==> src/rtl/pipe_hazard_ctrl.sv <==
// Stall/flush sequencer for the 5-stage pipeline: memory-wait freeze, load-use bubbles,
// branch flush and sticky memory-timeout error. Optional perf counters under PERF_CNT_EN.
module pipe_hazard_ctrl #(
  parameter int MEM_TIMEOUT = 16,
  parameter int CNT_W       = $clog2(MEM_TIMEOUT + 1)
) (
  input  logic        clk_i,
  input  logic        rst_i,
  input  logic        mem_req_i,
  input  logic        mem_ack_i,
  input  logic        id_ex_memread_i,
  input  logic [4:0]  id_ex_rd_i,
  input  logic [4:0]  if_id_rs_i,
  input  logic [4:0]  if_id_rt_i,
  input  logic        branch_taken_i,
  output logic        pc_en_o,
  output logic        if_id_en_o,
  output logic        if_id_flush_o,
  output logic        id_ex_en_o,
  output logic        id_ex_bubble_o,
  output logic        ex_mem_en_o,
  output logic        mem_wb_bubble_o,
  output logic        err_o,
  output logic [31:0] stall_cycles_o,
  output logic [31:0] load_use_cnt_o
);

  typedef enum logic [1:0] {
    ST_IDLE = 2'd0,
    ST_WAIT = 2'd1,
    ST_ERR  = 2'd2
  } state_t;

  localparam logic [CNT_W-1:0] TIMEOUT_V = CNT_W'(MEM_TIMEOUT);

  state_t           r_state;
  logic [CNT_W-1:0] r_wait_cnt;
  logic             r_err;

  logic w_in_err;
  logic w_mem_stall;
  logic w_load_use_raw;
  logic w_load_use;
  logic w_flush;

  assign w_in_err       = (r_state == ST_ERR);
  assign w_mem_stall    = ~w_in_err & mem_req_i & ~mem_ack_i;
  assign w_load_use_raw = id_ex_memread_i & (id_ex_rd_i != 5'd0) &
                          ((id_ex_rd_i == if_id_rs_i) | (id_ex_rd_i == if_id_rt_i));
  assign w_load_use     = w_load_use_raw & ~w_mem_stall & ~w_in_err;
  // Branch operands depend on the pending load, so a load-use bubble suppresses the flush.
  assign w_flush        = branch_taken_i & ~w_load_use & ~w_mem_stall & ~w_in_err;

  // NOTE: every output gets a default before the priority chain so no latch is inferred.
  always_comb begin
    pc_en_o         = 1'b1;
    if_id_en_o      = 1'b1;
    if_id_flush_o   = 1'b0;
    id_ex_en_o      = 1'b1;
    id_ex_bubble_o  = 1'b0;
    ex_mem_en_o     = 1'b1;
    mem_wb_bubble_o = 1'b0;
    if (rst_i) begin
      // Pipe registers reset alongside; keep them loading.
    end else if (w_in_err || w_mem_stall) begin
      pc_en_o         = 1'b0;
      if_id_en_o      = 1'b0;
      id_ex_en_o      = 1'b0;
      ex_mem_en_o     = 1'b0;
      mem_wb_bubble_o = 1'b1;
    end else if (w_load_use) begin
      pc_en_o        = 1'b0;
      if_id_en_o     = 1'b0;
      id_ex_bubble_o = 1'b1;
    end else if (w_flush) begin
      if_id_flush_o = 1'b1;
    end
  end

  // NOTE: sequential state uses non-blocking assignments so all registers update together.
  always_ff @(posedge clk_i) begin
    if (rst_i) begin
      r_state    <= ST_IDLE;
      r_wait_cnt <= '0;
      r_err      <= 1'b0;
    end else begin
      unique case (r_state)
        ST_IDLE: begin
          if (w_mem_stall) begin
            r_state    <= ST_WAIT;
            r_wait_cnt <= CNT_W'(1);
          end
        end
        ST_WAIT: begin
          if (!mem_req_i || mem_ack_i) begin
            r_state    <= ST_IDLE;
            r_wait_cnt <= '0;
          end else if (r_wait_cnt == TIMEOUT_V) begin
            r_state <= ST_ERR;
            r_err   <= 1'b1;
          end else begin
            r_wait_cnt <= r_wait_cnt + CNT_W'(1);
          end
        end
        ST_ERR: begin
          r_state <= ST_ERR;
        end
        default: begin
          r_state    <= ST_IDLE;
          r_wait_cnt <= '0;
        end
      endcase
    end
  end

  assign err_o = r_err;

`ifdef PERF_CNT_EN
  logic [31:0] r_stall_cnt;
  logic [31:0] r_lu_cnt;

  always_ff @(posedge clk_i) begin
    if (rst_i) begin
      r_stall_cnt <= '0;
      r_lu_cnt    <= '0;
    end else begin
      if (w_mem_stall && (r_stall_cnt != 32'hFFFF_FFFF)) r_stall_cnt <= r_stall_cnt + 32'd1;
      if (w_load_use && (r_lu_cnt != 32'hFFFF_FFFF))     r_lu_cnt    <= r_lu_cnt + 32'd1;
    end
  end

  assign stall_cycles_o = r_stall_cnt;
  assign load_use_cnt_o = r_lu_cnt;
`else
  assign stall_cycles_o = 32'd0;
  assign load_use_cnt_o = 32'd0;
`endif

endmodule
==> config.mk <==
export PLATFORM = ihp-sg13g2
export DESIGN_NAME = pipe_hazard_ctrl
export DESIGN_NICKNAME = d
export VERILOG_FILES = /design/src/rtl/pipe_hazard_ctrl.sv
export SDC_FILE = /design/constraint.sdc
export NUM_CORES = 1
export LEC_CHECK = 0
export ABC_AREA = 0
export BUFFER_PORTS_ARGS = -buffer_cell sg13g2_buf_1
export CORE_MARGIN = 18
export CORE_UTILIZATION = 36
export DETAILED_ROUTE_END_ITERATION = 7
export PLACE_DENSITY_LB_ADDON = 0.12
export SLEW_MARGIN = 20
export SYNTH_ARGS = -nofsm -noshare
export SYNTH_HDL_FRONTEND = slang
export SYNTH_SLANG_ARGS = --single-unit
export TNS_END_PERCENT = 5
==> constraint.sdc <==
create_clock -name clk_i -period 0.8 [get_ports clk_i]
set_input_delay 0.16 -clock clk_i [delete_from_list [all_inputs] [get_ports clk_i]]
set_output_delay 0.16 -clock clk_i [all_outputs]
set_load 0.02 [all_outputs]
==> results.txt <==
----------------------------------------------------
[Synth]
  Most instantiated flip-flop cell in the synthesis netlist ... dfrbpq_1
  Synthesized netlist cell count ... 142
  Fraction of post-synthesis cell area in the top cell type by area ... 31.1%
  Combinational family with the most area after synthesis ... buffers and inverters
  Seq cells post-synth ... 8
  Share of the yosys chip area belonging to registers ... 25.1%
  Mux share of post-synthesis cell area ... 0%
  Most used standard cell by instance count after synthesis ... buf_1
  Synthesized-area fraction occupied by xor and xnor cells ... 10.2%
  Commonest cells in the synthesized netlist ... buf_1, a21oi_1, dfrbpq_1
  Ys Warns ... 1
  Distinct cell type count of the synthesized netlist ... 26
  Top cells by area, synth ... buf_1, dfrbpq_1, xor2_1, a21oi_1, xnor2_1
  Cell type contributing the most total cell area after synthesis ... buf_1
  Synth Cell Area ... 0.00156 mm2
  Area fraction in and, or, nand and nor cells after synthesis ... 21.6%
  Synthesized area per cell ... 11.0 um2
  Compound-Gate Fraction of Synth Area ... 9.74%

[STA]
  Hold Fails Final Rpt ... 0
  Pins over their fanout limit ... 0
  Transition time at the pin with the least slew margin ... 0.211 ns
  Finish-stage setup viols ... 7
  Relative slew slack ... 91.6%
  Fmax achieved ... 991 MHz
  RSZ-0062 raised after global routing ... yes
  Worst setup margin ... -0.209 ns
  Fin Setup TNS ... -1.14 ns
  Post-Route Skew ... 0.00378 ns
  Slew Limit Fails ... 0
  Minimum clock period ... 1.01 ns
  Period utilization ... 126%

[Floorplanning]
  Starting density of the core ... 37.3%
  Number of primary I/O pins ... 93
  Site row count ... 17
  Die area ... 0.0104 mm2
  Core box area ... 0.00419 mm2
  Horizontal die dimension ... 102 um
  Well-tap cell count ... 0
  DIE HEIGHT ... 102 um

[Global route]
  Antenna violations before repair ... 0
  Total overflow reported by the global router ... 0
  Maximum number of pins on one net before global-route repair ... 8
  Total routing usage reported by global routing ... 5.25%
  Vias in the first global route ... 779
  Wire length of the first global-routing pass ... 5.84 mm

[Finish]
  Layout-stage area growth over the synthesis result ... 35.7%
  Post-Layout Inst Area ... 0.00212 mm2
  Final net count ... 214
  Share of post-route cells with drive strength above 1 ... 18.3%
  Diodes inserted ... 0

[Critical path]
  CP endpoint kind ... output port
  WP data required ... 0.64 ns
  Arrival time of data at the critical path endpoint ... 0.85 ns
  WS Path Type ... in2out
  Max Fanout on Critical Path ... 3
  Startpoint types ... input pin

[Placed design]
  DP Area ... 0.00191 mm2
  Worst-case setup slack after placement ... -0.269 ns
  Number of buffers added on ports ... 28
  Detailed Place HPWL ... 3.62 mm
  Placer congestion estimate ... 0.557

[Detailed routing]
  Detailed-routed wire length on Metal3 ... 1.55 mm
  Post-route Metal2 wirelength ... 2.55 mm
  WL Metal4 ... 8 um
  Detailed-route vias per instance ... 3.79
  Total routed wirelength ... 4.10 mm
  Antenna violation net count after detailed routing ... 0
  Iteration-0 DRC Markers ... 35
  Uppermost routed layer ... Metal4
  Number of vias in the routed layout ... 723
  WL per Instance ... 21.5 um
  Drc violations ... 0
  Iteration count of the initial detailed-routing pass ... 3

[Clock tree]
  Number of buffers added by the clock tree synthesis step ... 3
  CTS Root Buffer Type ... buf_2
  Number of buffers inserted by hold repair at cts ... 0
  CTS tree ... built
  Total number of H-tree levels ... 1
  Total clock sinks ... 8
  Post-CTS Repair Setup Buffers ... 0
  Clock latency of the later-clocked register in the worst-skew pair ... 0.15 ns
  Worst-case clock buffer depth ... 2
  Clock-pin slew on the worst setup and hold paths ... 0.05 ns

[Power and ir drop]
  Pwr Total ... 1.01 mW
  Power density over the cells ... 478 mW/mm2
  Static Leakage ... 133 nW
  Worst vdd ir ... 3.55 mV

[Hold path]
  Min-Delay Path Class ... in2reg

[Outcome]
  Failing checks ... setup timing
  Result of the run ... complete, but fails checks

[Run]
  Number of max-cap violations ... 0

----------------------------------------------------
-- critical path, stage by stage --
cell	delay (ns)
buf_2	0.07
xor2_1	0.11
nor3_2	0.10
nand3_1	0.10
a21oi_2	0.11
and2_1	0.12
buf_8	0.08
-- layout make-up --
type                    instances  area (um2)
fillers                       281        2070
repair buffers                 43         475
inverters                       4        23.6
multi-input cells              61         675
flip-flops and latches          8         399
clock buffers                   3        27.2
tie cells                      72         523
-- cell usage in the layout, fill, tap and decap left out, drive strengths merged, types with 2 or more instances in the layout --
cell and n:
nor2 7, dfrbpq 8, nand3 2, buf 46, nand2b 4, inv 4, and2 3, nand3b 2
nor3 3, xnor2 5, nor2b 4, a21oi 9, o21ai 6, tiehi 8, tielo 64, nand2 5
xor2 6
-- report_power, final --
group	switching [mW]	internal (mW)
registers	0.00384	0.547
clock network	0.0893	0.0743
logic	0.206	0.0935
-- worst paths after layout --
path | slack (ns) | start | cells after the start | endpoint
worst max-delay path | -0.21 | if_id_rs_i[1] | 7 | id_ex_bubble_o
worst min-delay path | 0.28 | rst_i | 4 | r_wait_cnt[0]
worst max register to register | 0.03 | r_wait_cnt[1] | 4 | r_state[0]
worst min register to register | 0.30 | err_o | 2 | err_o
-- cells by family (layout without fill, tap and decap cells) --
group,count (synthesis),count (layout)
buffers and inverters,71,50
xor gates and xnor gates,11,11
DFF,8,8
AOI/OAI and AO/OA,16,16
and+or+nand+nor,34,34
other,2,72
-- per-stage QoR --
step | util (%) | instances | hold slack [ns]
after global placement | 45.5 | 188 | 0.284
after CTS | 48.7 | 191 | 0.285
final | 50.6 | 191 | 0.279
after floorplan | - | 212 | 0.291
after detailed placement | 45.5 | 188 | 0.284
after global routing | 50.6 | 191 | 0.312
-- per-layer routing --
metal   GRT usage (%)  vias to the layer above
Metal2           14.3                      299
Metal4              0                        0
Metal3           7.61                        4
Metal5              0                        -
Metal1              -                      420
-- sequential cells by signal (all words and copies together), names as in the netlist --
name        cells
err_o           1
r_wait_cnt      5
r_state         2
-- repair_timing --
action | CTS | global route
pin swaps | 8 | 8
gates resized for setup | 20 | 12
endpoints found under the setup margin | 10 | 13
(Power assumes the default switching activity.)
